`src/rtl/serial_dispatch_4way_chip_if.sv`:
```
`default_nettype none
// ============================================================================
// Module      : serial_dispatch_4way_chip_if
// Description : Word-in / serial-out bundle for the 4-way demux feeder.
// Revision    : 1.0 - initial release
// ============================================================================
interface serial_dispatch_4way_chip_if #(
  parameter int WIDTH = 8
);
  logic             in_valid;
  logic             in_ready;
  logic [WIDTH-1:0] in_data;
  logic [1:0]       in_chan;
  logic             out_bit;
  logic [1:0]       out_sel;
  logic             out_valid;
  logic             busy;

  modport master (
    output in_valid, in_data, in_chan,
    input  in_ready, out_bit, out_sel, out_valid, busy
  );

  modport slave (
    input  in_valid, in_data, in_chan,
    output in_ready, out_bit, out_sel, out_valid, busy
  );
endinterface
`default_nettype wire

```
`src/rtl/serial_dispatch_4way_chip.sv`:
```
`default_nettype none
// ============================================================================
// Module      : serial_dispatch_4way_chip
// Description : FIFO-buffered LSB-first serializer feeding a 4-way 1-bit demux.
//               Define DISPATCH_PARITY_EN to append an even-parity bit per word.
// Revision    : 1.0 - initial release
// ============================================================================
module serial_dispatch_4way_chip #(
  parameter int WIDTH = 8,
  parameter int DEPTH = 2
) (
  input  wire logic                  clk,
  input  wire logic                  rst_n,
  serial_dispatch_4way_chip_if.slave bus
);
  localparam int AW = $clog2(DEPTH);
  localparam int PW = AW + 1;
  localparam int CW = $clog2(WIDTH);

  typedef enum logic [1:0] {
    S_IDLE   = 2'd0,
    S_SHIFT  = 2'd1
`ifdef DISPATCH_PARITY_EN
    ,S_PARITY = 2'd2
`endif
  } state_t;

  state_t             r_state;
  state_t             w_next;
  logic [WIDTH+1:0]   r_mem [DEPTH];
  logic [PW-1:0]      r_wr_ptr;
  logic [PW-1:0]      r_rd_ptr;
  logic [PW-1:0]      w_count;
  logic               w_empty;
  logic               w_full;
  logic               w_push;
  logic               w_pop;
  logic               w_last;
  logic [WIDTH+1:0]   w_head;
  logic [WIDTH-1:0]   r_shift;
  logic [1:0]         r_sel;
  logic [CW-1:0]      r_cnt;
`ifdef DISPATCH_PARITY_EN
  logic               r_par;
`endif

  // Pointers carry one extra wrap bit so full and empty are distinguishable.
  assign w_count = r_wr_ptr - r_rd_ptr;
  assign w_empty = (w_count == '0);
  assign w_full  = (w_count == PW'(DEPTH));
  assign w_push  = bus.in_valid && !w_full;
  assign w_head  = r_mem[r_rd_ptr[AW-1:0]];
  assign w_last  = (r_cnt == CW'(WIDTH - 1));

  always_comb begin
    w_next = r_state;
    w_pop  = 1'b0;
    case (r_state)
      S_IDLE: begin
        if (!w_empty) begin
          w_pop  = 1'b1;
          w_next = S_SHIFT;
        end
      end
      S_SHIFT: begin
        if (w_last) begin
`ifdef DISPATCH_PARITY_EN
          w_next = S_PARITY;
`else
          if (!w_empty) begin
            w_pop = 1'b1;
          end else begin
            w_next = S_IDLE;
          end
`endif
        end
      end
`ifdef DISPATCH_PARITY_EN
      S_PARITY: begin
        if (!w_empty) begin
          w_pop  = 1'b1;
          w_next = S_SHIFT;
        end else begin
          w_next = S_IDLE;
        end
      end
`endif
      default: w_next = S_IDLE;
    endcase
  end

  always_comb begin
    bus.in_ready  = !w_full;
    bus.busy      = (r_state != S_IDLE) || !w_empty;
    bus.out_valid = (r_state != S_IDLE);
    bus.out_sel   = (r_state != S_IDLE) ? r_sel : 2'b00;
    bus.out_bit   = 1'b0;
    case (r_state)
      S_SHIFT:    bus.out_bit = r_shift[0];
`ifdef DISPATCH_PARITY_EN
      S_PARITY:   bus.out_bit = r_par;
`endif
      default:    bus.out_bit = 1'b0;
    endcase
  end

  always_ff @(posedge clk) begin
    if (w_push) begin
      r_mem[r_wr_ptr[AW-1:0]] <= {bus.in_chan, bus.in_data};
    end
  end

  always_ff @(posedge clk or negedge rst_n) begin
    if (!rst_n) begin
      r_state  <= S_IDLE;
      r_wr_ptr <= '0;
      r_rd_ptr <= '0;
      r_shift  <= '0;
      r_sel    <= 2'b00;
      r_cnt    <= '0;
`ifdef DISPATCH_PARITY_EN
      r_par    <= 1'b0;
`endif
    end else begin
      r_state <= w_next;
      if (w_push) begin
        r_wr_ptr <= r_wr_ptr + PW'(1);
      end
      if (w_pop) begin
        r_rd_ptr <= r_rd_ptr + PW'(1);
        r_shift  <= w_head[WIDTH-1:0];
        r_sel    <= w_head[WIDTH+1:WIDTH];
        r_cnt    <= '0;
`ifdef DISPATCH_PARITY_EN
        r_par    <= ^w_head[WIDTH-1:0];
`endif
      end else if (r_state == S_SHIFT) begin
        r_shift <= r_shift >> 1;
        r_cnt   <= r_cnt + CW'(1);
      end
    end
  end
endmodule
`default_nettype wire

```
`src/flat_wrapper.sv`:
```
// flat-port wrapper written by rule: the top's interface ports become plain ports
module serial_dispatch_4way_chip_flat 
#(
  parameter int WIDTH = 8,
  parameter int DEPTH = 2
)
  (clk, rst_n, bus_in_valid, bus_in_data, bus_in_chan, bus_in_ready, bus_out_bit, bus_out_sel, bus_out_valid, bus_busy);
  serial_dispatch_4way_chip_if #(.WIDTH(WIDTH)) bus_i ();
  input  wire logic clk;
  input  wire logic rst_n;
  input wire logic [$bits(bus_i.in_valid)-1:0] bus_in_valid;
  input wire logic [$bits(bus_i.in_data)-1:0] bus_in_data;
  input wire logic [$bits(bus_i.in_chan)-1:0] bus_in_chan;
  output wire logic [$bits(bus_i.in_ready)-1:0] bus_in_ready;
  output wire logic [$bits(bus_i.out_bit)-1:0] bus_out_bit;
  output wire logic [$bits(bus_i.out_sel)-1:0] bus_out_sel;
  output wire logic [$bits(bus_i.out_valid)-1:0] bus_out_valid;
  output wire logic [$bits(bus_i.busy)-1:0] bus_busy;
  assign bus_i.in_valid = bus_in_valid;
  assign bus_i.in_data = bus_in_data;
  assign bus_i.in_chan = bus_in_chan;
  assign bus_in_ready = bus_i.in_ready;
  assign bus_out_bit = bus_i.out_bit;
  assign bus_out_sel = bus_i.out_sel;
  assign bus_out_valid = bus_i.out_valid;
  assign bus_busy = bus_i.busy;
  serial_dispatch_4way_chip #(.WIDTH(WIDTH), .DEPTH(DEPTH)) u_core (.clk(clk), .rst_n(rst_n), .bus(bus_i));
endmodule
```
`config.mk`:
```
export PLATFORM = asap7
export DESIGN_NAME = serial_dispatch_4way_chip_flat
export DESIGN_NICKNAME = d
export VERILOG_FILES = /design/src/rtl/serial_dispatch_4way_chip_if.sv /design/src/rtl/serial_dispatch_4way_chip.sv /design/src/flat_wrapper.sv
export SDC_FILE = /design/constraint.sdc
export NUM_CORES = 1
export LEC_CHECK = 0
export ABC_AREA = 1
export BUFFER_PORTS_ARGS = -buffer_cell BUFx3_ASAP7_75t_R
export CAP_MARGIN = 20
export CORE_AREA = 1 1 12.1 6.8
export CORNER = TC
export CTS_CLUSTER_SIZE = 8
export DETAILED_ROUTE_END_ITERATION = 8
export DIE_AREA = 0 0 13.1 7.8
export GPL_TIMING_DRIVEN = 0
export PLACE_DENSITY = 0.68
export SLEW_MARGIN = 20
export SYNTH_ARGS = -nofsm -noshare
export SYNTH_HDL_FRONTEND = slang
export SYNTH_SLANG_ARGS = --single-unit
```
`constraint.sdc`:
```
# times in ps, capacitances in fF
create_clock -name clk -period 585 [get_ports clk]
set_clock_uncertainty 20 [all_clocks]
set_input_delay 29.25 -clock clk [delete_from_list [all_inputs] [get_ports clk]]
set_output_delay 29.25 -clock clk [all_outputs]
set_load 3 [all_outputs]
```
# Yosys cells after proc, flatten, opt, wreduce, memory -nomap -nowiden

Memories as Yosys holds them, arrays and structs flattened.
Index checks and enable logic that the tools add are counted.

Flip-flop bits (word level): 19
Bits in latches: 0
Memory bits (writable): 20
Bits in read-only memories: 0
Bits of input ports: 13
Logic and storage cells: 41
Memories kept: 1

Add/sub/neg operators: 4
Multipliers: 0
Divide/modulo/power cells: 0
Magnitude comparators: 0
Equality and inequality tests: 6
Shifts and indexed selects: 0
Mux-type cells: 15
Bitwise gates (word level): 0
Reductions and logical operators: 9

Memories:

| memory       | depth | bits a word | read ports | clocked after Yosys merged registers in | write ports | RTL line                        | RTL |
|---|---|---|---|---|---|---|---|
| u_core.r_mem | 2     | 10          | 1          | 0                                       | 1           | serial_dispatch_4way_chip.sv:30 | `logic [WIDTH+1:0] r_mem [DEPTH];` |

Operator list:

| cell                | count |
|---|---|
| $mux 8              | 2 |
| $mux 2              | 4 |
| $mux 3              | 2 |
| $mux 1              | 5 |
| $add 2x1->2 const B | 2 |
| $logic_not 2->1     | 2 |
| $ne 2x1->1 const B  | 2 |
| $pmux 2 s2          | 1 |
| $reduce_bool 2->1   | 2 |
| $add 3x1->3 const B | 1 |
| $eq 3x3->1 const B  | 1 |
| $reduce_and 3->1    | 1 |
| $eq 2x1->1 const B  | 1 |
| $eq 2x2->1 const B  | 1 |
| $logic_not 1->1     | 2 |
| $ne 2x2->1 const B  | 1 |
| $pmux 1 s2          | 1 |
| $sub 2x2->2         | 1 |
| $logic_and 1x1->1   | 1 |
| $logic_or 1x1->1    | 1 |

# Longest topological paths before layout

Gate-level depths: netlist of run 1.

Depth after elaboration: 6
Gate-level depth with buffers: 7
Depth with buffers taken out: 6

# Least setup slack after synthesis of run 1

No wires, ideal clock.

Kind: register to register
Start point: register u_core.r_cnt[0]
End point: register u_core.r_cnt[0]
Library setup time: 28.2 ps
Data arrival time: 211.8 ps
Data required time: 536.8 ps
Slack: 325.1 ps
Stages on the path, launching flop included: 8
Period minus slack after synthesis: 259.9 ps
Path through: DFFASRHQNx1 NOR2x1 AOI21x1 INVx1 NAND2x2 BUFx3 NAND2x1 OAI21x1

Longest elaborated chain between the ends: 4

Ends and longest elaborated chain:

| item                                               | RTL line                         | RTL |
|---|---|---|
| start, declared                                    | serial_dispatch_4way_chip.sv:42  | `logic [CW-1:0] r_cnt;` |
| start signal, assigned                             | serial_dispatch_4way_chip.sv:139 | `r_cnt <= r_cnt + CW'(1);` |
| $eq 3x3->1                                         | serial_dispatch_4way_chip.sv:53  | `assign w_last = (r_cnt == CW'(WIDTH - 1));` |
| $mux 1                                             | serial_dispatch_4way_chip.sv:66  | `if (w_last) begin` |
| $pmux 1 s2                                         | serial_dispatch_4way_chip.sv:58  | `case (r_state)` |
| $mux 3 / $reduce_bool 2->1 (equally long branches) | n/a                              |  |

Parallel ways exist; a longest one is shown, timed or not. The select of a mux whose other input is x is not followed.
A chain may end at the register's enable or synchronous reset.

# Worst setup path in the final report of run 1

Start point: register u_core.r_wr_ptr[1]
End point: output port bus_busy

Longest elaborated chain between the ends: 4

Ends and longest elaborated chain:

| item                   | RTL line                         | RTL |
|---|---|---|
| start, declared        | serial_dispatch_4way_chip.sv:31  | `logic [PW-1:0] r_wr_ptr;` |
| start signal, assigned | serial_dispatch_4way_chip.sv:127 | `r_wr_ptr <= r_wr_ptr + PW'(1);` |
| $sub 2x2->2            | serial_dispatch_4way_chip.sv:48  | `assign w_count = r_wr_ptr - r_rd_ptr;` |
| $logic_not 2->1        | serial_dispatch_4way_chip.sv:49  | `assign w_empty = (w_count == '0);` |
| $logic_not 1->1        | n/a                              |  |
| $logic_or 1x1->1       | serial_dispatch_4way_chip.sv:94  | `bus.busy = (r_state != S_IDLE) \|\| !w_empty;` |
| end, declared          | flat_wrapper.sv:18               | `output wire logic [$bits(bus_i.busy)-1:0] bus_busy;` |

Every way passes these cells.

==> Implementation_results.wiki, run 1 <==
{| class="wikitable"
! Metric !! Value
|-
| Minimum clock period after layout || 326 ps
|-
| Total non-filler cell area in the finished layout || 35.9 um^2
|-
| Clock root buffer || BUFx4_ASAP7_75t_R
|-
| Number of cells produced by synthesis || about 220
|-
| Violation count after the first detailed-route iteration || 29
|-
| Unique masters post-synth || 24
|-
| Crit path capture type || output port
|-
| Total via count after detailed routing || 1964
|-
| Horizontal die dimension || 13.1 um
|-
| Setup WS post-layout || 259 ps
|-
| Async S/R FF share, synth || 0.474
|-
| Result of the run || completed
|-
| Share of power burned in combinational logic || 0.595
|-
| Inserted Clock Buffers || 5
|-
| Sequential share of power || 0.318
|-
| Share of layout cells above drive strength 1 || 0.295
|-
| Peak Freq || approximately 3 GHz
|-
| Syn avg cell area || 0.137 um^2
|-
| Antenna viol nets, final || 0
|-
| Clock tree sinks || 38
|-
| Hold Worst Slack || 3.70 ps
|-
| Startpoint of the most critical register-to-register path || u_core.r_cnt[0]$_DFFE_PN0P_
|-
| Internal power consumption || 290 uW
|-
| Overflow left after global routing || 0
|-
| Leakage power total || 0.0260 uW
|-
| Number of placed I/O pins || 19
|-
| Post-synth top area share || 0.229
|-
| CP Data Required Time || 536 ps
|-
| Pin count of the biggest net entering global routing || 19
|-
| Unrepaired setup endpoints after global routing || no
|-
| Total Routing Usage GR || 0.0652
|-
| Layout overhead on the synthesized area || 20.5%
|-
| Peak fanout along the critical path || 10
|-
| Reg2reg path depth || 7
|-
| Max-capacitance violation count || 0
|-
| Total chip power || between 500 and 600 uW
|-
| Yosys warns || 1
|-
| Arrival time reported for the critical path endpoint || 277 ps
|-
| Netlist area before placement || 29.8 um^2
|-
| First-pass DRT Iterations || 2
|-
| Fraction of power consumed by the clock network || 0.087
|-
| Overall die area || 102 um^2
|-
| Via count of the first global-routing pass || 1863
|-
| Switching power as a share of total power || 0.439
|-
| Top cell type by total area after synthesis || DFFASRHQNx1_ASAP7_75t_R
|-
| Htree depth || 2
|-
| Master of the slowest instance on the critical path || DFFASRHQNx1_ASAP7_75t_R
|-
| Setup CP Type || flop to output port
|-
| Final count of negative-setup-slack endpoints || 0
|-
| Class of the tightest hold or removal check || primary input to async pin
|-
| Slew margin rel. || 0.746
|-
| Share of the clock period used by the worst path after layout || 0.558
|-
| HPWL Detailed || 367 um
|-
| Count of final max-slew check failures || 0
|-
| Synth top area cells || DFFASRHQNx1_ASAP7_75t_R, OAI21x1_ASAP7_75t_R, DFFHQNx1_ASAP7_75t_R
|-
| Worst skew pair latency || 55 ps
|-
| Post-synthesis sequential area ratio || 0.425
|-
| Peak supply drop || between 6 and 7 mV
|-
| Sum of negative setup slack || 0 ps
|-
| Wire length of the first global-routing pass || 839 um
|-
| Average routed wire per standard cell || 1.50 um
|-
| Vias per cell || 6.01
|-
| Number of buffers inserted by post-CTS setup repair || 0
|-
| Flip-flop and latch count after synthesis || 38
|-
| Final hold violation count || 0
|-
| Core outline area || around 63 um^2
|-
| CP Launch Type || flop
|-
| Maximum single-stage delay on the critical path || between 70 and 80 ps
|-
| CTS tree || built
|-
| Die Span Y || 7.80 um
|-
| Critical Path Source || u_core.r_wr_ptr[1]$_DFFE_PN0P_
|-
| Cells along the critical path || XOR2x2 -> NOR2x2 -> NAND2x2 -> BUFx3
|-
| Number of antenna repair diodes || 0
|-
| Buffer depth of the longest clock path || 2
|-
| Switch Pwr || 227 uW
|-
| Post-place setup slack || 307 ps
|-
| Commonest cells post-synth || OAI21x1_ASAP7_75t_R, INVx1_ASAP7_75t_R, DFFHQNx1_ASAP7_75t_R, NOR2x1_ASAP7_75t_R, DFFASRHQNx1_ASAP7_75t_R
|-
| Placed Instance Area || 33.3 um^2
|-
| Most frequently used flop master after synthesis || DFFHQNx1_ASAP7_75t_R
|-
| Ratio of total power to cell area || between 10000 and 15000 mW/mm^2
|-
| Number of port buffers || 18
|-
| Pin slew with the least headroom to its limit || 81.1 ps
|-
| Starting utilization of the core area || 0.474
|-
| Total Nets Final || 297
|-
| Clock-pin slew on the worst setup and hold paths || 22 ps
|-
| Total routed wirelength || a little under 500 um
|-
| Count of standard-cell rows || 21
|-
| Residual DRC count || 0
|-
| Count leader, synth || OAI21x1_ASAP7_75t_R
|-
| Gpl congestion || 0.509
|}
-- metrics by stage --
step	utilization	std cells
finish	0.571	327
global route	0.571	327
CTS	0.571	327
detailed placement	0.531	294
global placement	0.531	294
floorplan	-	234
-- sequential cells by signal, indices dropped and copies added (netlist names) --
signal and count:
u_core.r_sel 2, u_core.r_mem 20, u_core.r_state 1, u_core.r_wr_ptr 2, u_core.r_cnt 3, u_core.r_shift 8, u_core.r_rd_ptr 2
-- layout by cell type, fill, tap and decap left out, drive strengths merged, types with 5 or more instances in the layout --
cell type  instances
XOR2               5
INV               38
AND2               5
OAI21             56
NAND2             15
AO21              12
DFFASRHQN         18
NOR2              21
TIEHI             18
OR3                7
BUF               61
DFFHQN            20
-- layer usage --
metal  wire length (um)  GRT usage
M2                  243      0.173
M3                  203      0.111
M7                    0          0
M4                   30     0.0269
M6                    0          0
M5                   12     0.0115
-- cells by family (layout without fill, tap and decap cells) --
family	after synthesis	count (layout)	synth area share
AOI/OAI and AO/OA	74	74	0.278
DFF	38	38	0.425
buffers and inverters	48	99	0.0950
and+or+nand+nor	48	48	0.157
other	1	18	0.00147
xor gates and xnor gates	8	8	0.0441
-- layout make-up --
type                            count  area, um^2
Clock inverter                      1      0.0437
Sequential cell                    38        12.7
Inverter                           37        1.66
Tap cell                           42        1.22
Multi-Input combinational cell    130        14.2
Fill cell                         359        26.9
Buffer                             11        1.17
Tie cell                           18       0.787
Timing Repair Buffer               43        3.40
Clock buffer                        7       0.685
-- power by group through the flow --
stage / Clock [uW] / Combinational, uW / Sequential (uW)
after global placement: 0 / 306 / 167
after CTS: 46.0 / 311 / 165
after detailed placement: 0 / 308 / 168
after floorplan: 0 / 270 / 165
final: 45.1 / 308 / 165
after global routing: 48.3 / 325 / 166
-- final timing paths --
| check | slack [ps] | endpoint |
|---|---|---|
| hold reg to reg | 36 | u_core.r_shift[7]$_DFFE_PN0P_ |
| min in group clk | 5 | u_core.r_mem[1][2]$_DFFE_PP_ |
| setup reg to reg | 311 | u_core.r_shift[1]$_DFFE_PN0P_ |
| hold / removal | 4 | u_core.r_rd_ptr[1]$_DFFE_PN0P_ |
| setup / recovery | 259 | bus_busy |
| max in group asynchronous | 516 | u_core.r_sel[0]$_DFFE_PN0P_ |
-- what timing repair did --
item / 4_1_cts / 5_1_grt
hold buffers: 25 / 0
hold endpoints to repair: 40 / 0
gates resized for setup: 0 / 0
-- worst max-delay path, delay by kind of cell, from the launching register on --
family        cells  cell delay [ps]
buf+inv           1               33
simple gates      2               60
xor+xnor          1               50
flops             1               76
Power figures use the tool's default switching activity.
==> inputs of run 2 (changes only) <==
==> constraint.sdc (replaced) <==
# times in ps, capacitances in fF
create_clock -name clk -period 323 [get_ports clk]
set_clock_uncertainty 20 [all_clocks]
set_input_delay 16.15 -clock clk [delete_from_list [all_inputs] [get_ports clk]]
set_output_delay 16.15 -clock clk [all_outputs]
set_load 3 [all_outputs]
==> Implementation_results.wiki, run 2 (synthesis results as in run 1) <==
{| class="wikitable"
! Metric !! Value
|-
| Via count of the first global-routing pass || 1920 (+3.1%)
|-
| Top delay family on crit path || flip-flops
|-
| HPWL Detailed || 367 um (unchanged)
|-
| CTS tree || built
|-
| Most used cells in the layout excluding fill and tap cells || OAI21x1_ASAP7_75t_R, BUFx2_ASAP7_75t_R, INVx1_ASAP7_75t_R
|-
| Gpl congestion || 0.509 (unchanged)
|-
| Worst path buffer plus inverter count || 1 (unchanged)
|-
| Starting utilization of the core area || 0.474 (unchanged)
|-
| Antenna viol nets, final || 0 (unchanged)
|-
| Total via count after detailed routing || 2007 (+2.2%)
|-
| Number of antenna repair diodes || 0 (unchanged)
|-
| Pin slew with the least headroom to its limit || 81.1 ps (-0.0500 ps)
|-
| Average routed wire per standard cell || 1.47 um (-2.0%)
|-
| Setup CP Type || flop to output port
|-
| Commonest non-fill, non-tap cell in the layout || OAI21x1_ASAP7_75t_R
|-
| Clock-pin slew on the worst setup and hold paths || 22 ps (about the same)
|-
| Master of the slowest instance on the critical path || DFFASRHQNx1_ASAP7_75t_R
|-
| Core outline area || 62.8 um^2 (unchanged)
|-
| Horizontal die dimension || 13.1 um (unchanged)
|-
| Maximum single-stage delay on the critical path || 77 ps (about the same)
|-
| Cells along the critical path || XOR2x2 -> NOR2x2 -> NAND2x2 -> BUFx3
|-
| Clock root buffer || BUFx4_ASAP7_75t_R
|-
| Count of standard-cell rows || 21 (unchanged)
|-
| Hold Worst Slack || 6.02 ps (+2.32 ps)
|-
| Final hold violation count || 0 (unchanged)
|-
| Final design utilization || 0.585 (+0.0139)
|-
| CP Launch Type || flop
|-
| Crit path capture type || output port
|-
| Ratio of total power to cell area || 25600 mW/mm^2 (+77%)
|-
| Peak Freq || 3.19 GHz
|-
| First-pass DRT Iterations || 3 (+1)
|-
| Overflow left after global routing || 0 (unchanged)
|-
| Total Routing Usage GR || 0.0667 (+0.00143)
|-
| Flip-flop count of the largest register, all copies and words added || 20 (unchanged)
|-
| Inserted Clock Buffers || 5 (unchanged)
|-
| Leakage power total || 0.0269 uW (+3.1%)
|-
| Max-capacitance violation count || 0 (unchanged)
|-
| Violation count after the first detailed-route iteration || 28 (-3.4%)
|-
| Peak fanout along the critical path || 10 (unchanged)
|-
| Unrepaired setup endpoints after global routing || no
|-
| Total Nets Final || 309 (+4.0%)
|-
| Class of the tightest hold or removal check || primary input to async pin
|-
| Layout overhead on the synthesized area || 23.4%
|-
| Residual DRC count || 0 (unchanged)
|-
| Overall die area || 102 um^2 (unchanged)
|-
| Htree depth || 2 (unchanged)
|-
| Arrival time reported for the critical path endpoint || 278 ps (about the same)
|-
| Result of the run || completed
|-
| Share of the clock period used by the worst path after layout || 0.971
|-
| Number of placed I/O pins || 19 (unchanged)
|-
| Clock tree sinks || 38 (unchanged)
|-
| Number of port buffers || 18 (unchanged)
|-
| Share of layout cells above drive strength 1 || 0.323 (+0.0285)
|-
| Buffer depth of the longest clock path || 2 (unchanged)
|-
| Worst skew pair latency || 55 ps (about the same)
|-
| Minimum clock period after layout || 314 ps
|-
| CP Data Required Time || 287 ps (-249 ps)
|-
| Slew margin rel. || 0.747 (about the same)
|-
| Final count of negative-setup-slack endpoints || 0 (unchanged)
|-
| Wire length of the first global-routing pass || 864 um (+3.0%)
|-
| Fillers || 360 (+0.28%)
|-
| Total routed wirelength || 497 um (+1.6%)
|-
| Pin count of the biggest net entering global routing || 19 (unchanged)
|-
| Peak supply drop || 12.0 mV (+85%)
|-
| Cells resized by post-CTS repair || 0 (unchanged)
|-
| Sum of negative setup slack || 0 ps (unchanged)
|-
| Vias per cell || 5.92 (-1.4%)
|-
| Die Span Y || 7.80 um (unchanged)
|-
| Count of final max-slew check failures || 0 (unchanged)
|}
-- run 2: what timing repair did --
action                                 CTS  global route
setup endpoints to repair                0             0
setup buffers                            0             0
hold buffers                            37             0
endpoints found under the hold margin   40             0
-- run 2: final timing paths --
check,startpoint,endpoint,slack [ps],depth (start not counted)
max in group asynchronous,rst_n,u_core.r_sel[0]$_DFFE_PN0P_,251,5
min reg2reg,u_core.r_shift[7]$_DFFE_PN0P_,u_core.r_shift[7]$_DFFE_PN0P_,36,1
min in group clk,bus_in_data[7],u_core.r_mem[0][7]$_DFFE_PP_,7,6
max,u_core.r_wr_ptr[1]$_DFFE_PN0P_,bus_busy,9,4
max reg2reg,u_core.r_cnt[0]$_DFFE_PN0P_,u_core.r_shift[6]$_DFFE_PN0P_,49,7
min,rst_n,u_core.r_rd_ptr[1]$_DFFE_PN0P_,6,5
-- run 2: final cells by class --
cell class                 instances  area (um^2)  share of cell area
clock buffer                       7        0.685              0.0187
buffer                            11         1.17              0.0317
tap                               42         1.22              0.0333
inverter                          37         1.66              0.0452
tie                               18        0.787              0.0214
sequential                        38         12.7               0.344
multi-input combinational        130         14.2               0.388
timing repair buffer              55         4.27               0.116
clock inverter                     1       0.0437             0.00119
-- run 2: metal layers --
| layer | wire length [um] | part of all wire | global-route usage |
|---|---|---|---|
| M2 | 243 | 0.49 | 0.177 |
| M3 | 209 | 0.42 | 0.113 |
| M4 | 33 | 0.066 | 0.0269 |
| M5 | 10 | 0.020 | 0.0115 |
| M6 | 0 | 0 | 0 |
| M7 | 0 | 0 | 0 |
-- run 2: stage by stage --
| step | instance area [um^2] | instances | setup slack [ps] | power [uW] |
|---|---|---|---|---|
| 5_1_grt | 36.7 | 339 | 1.65 | 980 |
| 3_3_place_gp | 33.3 | 294 | 47.2 | 858 |
| 4_1_cts | 36.7 | 339 | 9.08 | 947 |
| 6_report | 36.7 | 339 | 9.30 | 941 |
| 3_5_place_dp | 33.3 | 294 | 45.5 | 862 |
| 2_1_floorplan | 30.5 | 234 | 63.1 | 788 |
-- run 2: worst min-delay path: cells and delay by family --
family / cells / cell delay [ps]
buffers and inverters: 5 / 101
-- run 2: power by group --
group / switching (uW) / internal (uW) / leakage (uW)
Clock: 44.7 / 37.1 / 0.000810
Combinational: 328 / 232 / 0.0183
Sequential: 40.3 / 258 / 0.00775
==> inputs of run 3 (changes only) <==
--- a/config.mk
+++ b/config.mk
@@ -15,6 +15,7 @@
 export DIE_AREA = 0 0 13.1 7.8
 export GPL_TIMING_DRIVEN = 0
 export PLACE_DENSITY = 0.68
+export RECOVER_POWER = 50
 export SLEW_MARGIN = 20
 export SYNTH_ARGS = -nofsm -noshare
 export SYNTH_HDL_FRONTEND = slang
==> Implementation_results.wiki, run 3 (synthesis results as in run 1) <==
{| class="wikitable"
! Metric !! Value
|-
| Result of the run || completed
|-
| Average routed wire per standard cell || 1.47 um (+0.20%)
|-
| Flip-flop count of the largest register, all copies and words added || 20 (unchanged)
|-
| Count of final max-slew check failures || 0 (unchanged)
|-
| Unrepaired setup endpoints after global routing || no
|-
| Minimum clock period after layout || 311 ps (-2.56 ps)
|-
| Cells along the critical path || BUFx4f -> XOR2x2 -> NOR2x2 -> NAND2x2 -> BUFx3
|-
| Number of buffers inserted by post-CTS setup repair || 0 (unchanged)
|-
| Fraction of power consumed by the clock network || 0.089 (+0.002)
|-
| Sum of negative setup slack || 0 ps (unchanged)
|-
| Inserted Clock Buffers || 5 (unchanged)
|-
| Maximum single-stage delay on the critical path || 60 ps (-16 ps)
|-
| Count of standard-cell rows || 21 (unchanged)
|-
| Antenna viol nets, final || 0 (unchanged)
|-
| HPWL Detailed || 367 um (unchanged)
|-
| M4 Use GR || 0.0269 (unchanged)
|-
| Total routed wirelength || 498 um (+0.20%)
|-
| Register-to-register setup slack || 24 ps (-25 ps)
|-
| Number of port buffers || 18 (unchanged)
|-
| Worst skew pair latency || 55 ps (about the same)
|-
| Setup CP Type || flop to output port
|-
| Total via count after detailed routing || 1999 (-0.40%)
|-
| Starting utilization of the core area || 0.474 (unchanged)
|-
| Die Span Y || 7.80 um (unchanged)
|-
| Slew margin rel. || 0.640 (-0.107)
|-
| Number of instances in the placed design || 294 (unchanged)
|-
| Final design utilization || 0.579 (-0.00604)
|-
| GR Util M2 || 0.177 (unchanged)
|-
| Commonest non-fill, non-tap cell in the layout || OAI21x1_ASAP7_75t_R
|-
| Wire length of the first global-routing pass || 864 um (unchanged)
|-
| Layout overhead on the synthesized area || 22.1%
|-
| Buffer depth of the longest clock path || 2 (unchanged)
|-
| Ratio of total power to cell area || 25400 mW/mm^2 (-0.94%)
|-
| Global Route M3 Usage || 0.113 (unchanged)
|-
| Peak fanout along the critical path || 10 (unchanged)
|-
| M3 wire length || 209 um (unchanged)
|-
| Htree depth || 2 (unchanged)
|-
| GR peak layer || M2
|-
| Clock root buffer || BUFx4_ASAP7_75t_R
|-
| Max-capacitance violation count || 0 (unchanged)
|-
| Master of the slowest instance on the critical path || DFFASRHQNx1_ASAP7_75t_R
|-
| Total Nets Final || 309 (unchanged)
|-
| Sequential share of power || 0.323 (+0.006)
|-
| Number of antenna repair diodes || 0 (unchanged)
|-
| Clock-pin slew on the worst setup and hold paths || 23 ps (about the same)
|-
| CTS tree || built
|-
| Gpl congestion || 0.509 (unchanged)
|-
| M4 WL post-DR || 30 um (-9.1%)
|-
| Switching power as a share of total power || 0.438 (-0.00124)
|-
| Clock tree sinks || 38 (unchanged)
|-
| Core outline area || 62.8 um^2 (unchanged)
|-
| Final hold violation count || 0 (unchanged)
|-
| Residual DRC count || 0 (unchanged)
|-
| Vias per cell || 5.90 (-0.40%)
|-
| Crit path capture type || output port
|-
| Horizontal die dimension || 13.1 um (unchanged)
|-
| First-pass DRT Iterations || 3 (unchanged)
|-
| Arrival time reported for the critical path endpoint || 275 ps (-3 ps)
|-
| Total chip power || 922 uW (-2.0%)
|-
| Routed M2 length || 248 um (+2.1%)
|-
| Leakage power total || 0.0263 uW (-2.2%)
|-
| Class of the tightest hold or removal check || primary input to flop
|-
| Pin slew with the least headroom to its limit || 115 ps (+34.2 ps)
|-
| CP Launch Type || flop
|-
| Top delay family on crit path || flip-flops
|-
| Number of placed I/O pins || 19 (unchanged)
|-
| Final count of negative-setup-slack endpoints || 0 (unchanged)
|-
| Overall die area || 102 um^2 (unchanged)
|-
| Internal power consumption || 518 uW (-1.7%)
|-
| Violation count after the first detailed-route iteration || 34 (+21%)
|-
| Hold Worst Slack || 6.81 ps (+0.791 ps)
|-
| Share of layout cells above drive strength 1 || 0.310 (-0.0135)
|-
| CP Data Required Time || 287 ps (about the same)
|-
| Pin count of the biggest net entering global routing || 19 (unchanged)
|-
| Peak Freq || 3.21 GHz (+0.82%)
|-
| Peak supply drop || 11.9 mV (-0.55%)
|-
| Share of the clock period used by the worst path after layout || 0.963 (-0.00793)
|-
| Share of power burned in combinational logic || 0.588 (-0.008)
|-
| Worst path buffer plus inverter count || 2 (+1)
|-
| Total Routing Usage GR || 0.0667 (unchanged)
|-
| Most used cells in the layout excluding fill and tap cells || OAI21x1_ASAP7_75t_R, BUFx2_ASAP7_75t_R, INVx1_ASAP7_75t_R, NOR2x1_ASAP7_75t_R, DFFHQNx1_ASAP7_75t_R
|-
| Switch Pwr || 404 uW (-2.2%)
|-
| Final cell count without fillers || 339 (unchanged)
|-
| Overflow left after global routing || 0 (unchanged)
|-
| Via count of the first global-routing pass || 1920 (unchanged)
|}
[run 3: cell count changes in the layout (fill, tap and decap cells not counted)]
cell and delta:
BUFx2_ASAP7_75t_R +6, BUFx6f_ASAP7_75t_R -1, NAND2x2_ASAP7_75t_R -4, NAND2x1_ASAP7_75t_R +4, BUFx3_ASAP7_75t_R -5
[run 3: area by class of cell]
class,instances,area (um^2)
fill,366,26.4
multi-input combinational,130,14.0
sequential,38,12.7
timing repair buffer,55,4.21
inverter,37,1.66
tap,42,1.22
buffer,11,1.08
tie,18,0.787
clock buffer,7,0.685
clock inverter,1,0.0437
[run 3: metal layers]
layer / part of all wire / up-vias
M7: 0 / -
M6: 0 / 0
M5: 0.022 / 0
M4: 0.060 / 15
M3: 0.42 / 62
M2: 0.50 / 1103
M1: - / 819
[run 3: worst paths after layout]
check	startpoint	end	depth (start not counted)
worst min register to register	u_core.r_shift[7]$_DFFE_PN0P_	u_core.r_shift[7]$_DFFE_PN0P_	1
worst max register to register	u_core.r_wr_ptr[1]$_DFFE_PN0P_	u_core.r_mem[0][9]$_DFFE_PP_	6
worst min-delay path	bus_in_data[7]	u_core.r_mem[0][7]$_DFFE_PP_	6
min in group asynchronous	rst_n	u_core.r_rd_ptr[1]$_DFFE_PN0P_	5
max in group asynchronous	rst_n	u_core.r_sel[0]$_DFFE_PN0P_	5
worst max-delay path	u_core.r_rd_ptr[0]$_DFFE_PN0P_	bus_busy	5
[run 3: worst reg2reg max path, stage delays in order (launching register included)]
cell                     delay (ps)
DFFASRHQNx1_ASAP7_75t_R          77
XOR2x2_ASAP7_75t_R               48
NAND2x1_ASAP7_75t_R              17
NAND2x1_ASAP7_75t_R              37
INVx4_ASAP7_75t_R                16
NAND2x1_ASAP7_75t_R              57
OAI21x1_ASAP7_75t_R              22
[run 3: per-stage QoR]
stage	setup slack, ps	cell area (um^2)
floorplan	63.1	30.5
global placement	47.2	33.3
detailed placement	45.5	33.3
CTS	9.08	36.7
global route	3.18	36.4
finish	11.9	36.4
[run 3: power groups by stage]
| stage | clock network (uW) | logic [uW] | registers (uW) |
|---|---|---|---|
| 2_1_floorplan | 0 | 489 | 299 |
| 3_3_place_gp | 0 | 554 | 303 |
| 3_5_place_dp | 0 | 558 | 304 |
| 4_1_cts | 83.3 | 566 | 298 |
| 5_1_grt | 87.6 | 572 | 301 |
| 6_report | 81.7 | 542 | 298 |
[run 3: what timing repair did]
action / in CTS / in global routing
setup endpoints to repair: 0 / 0
hold buffers: 37 / 0
resized for setup: 0 / 0
hold endpoints to repair: 40 / 0
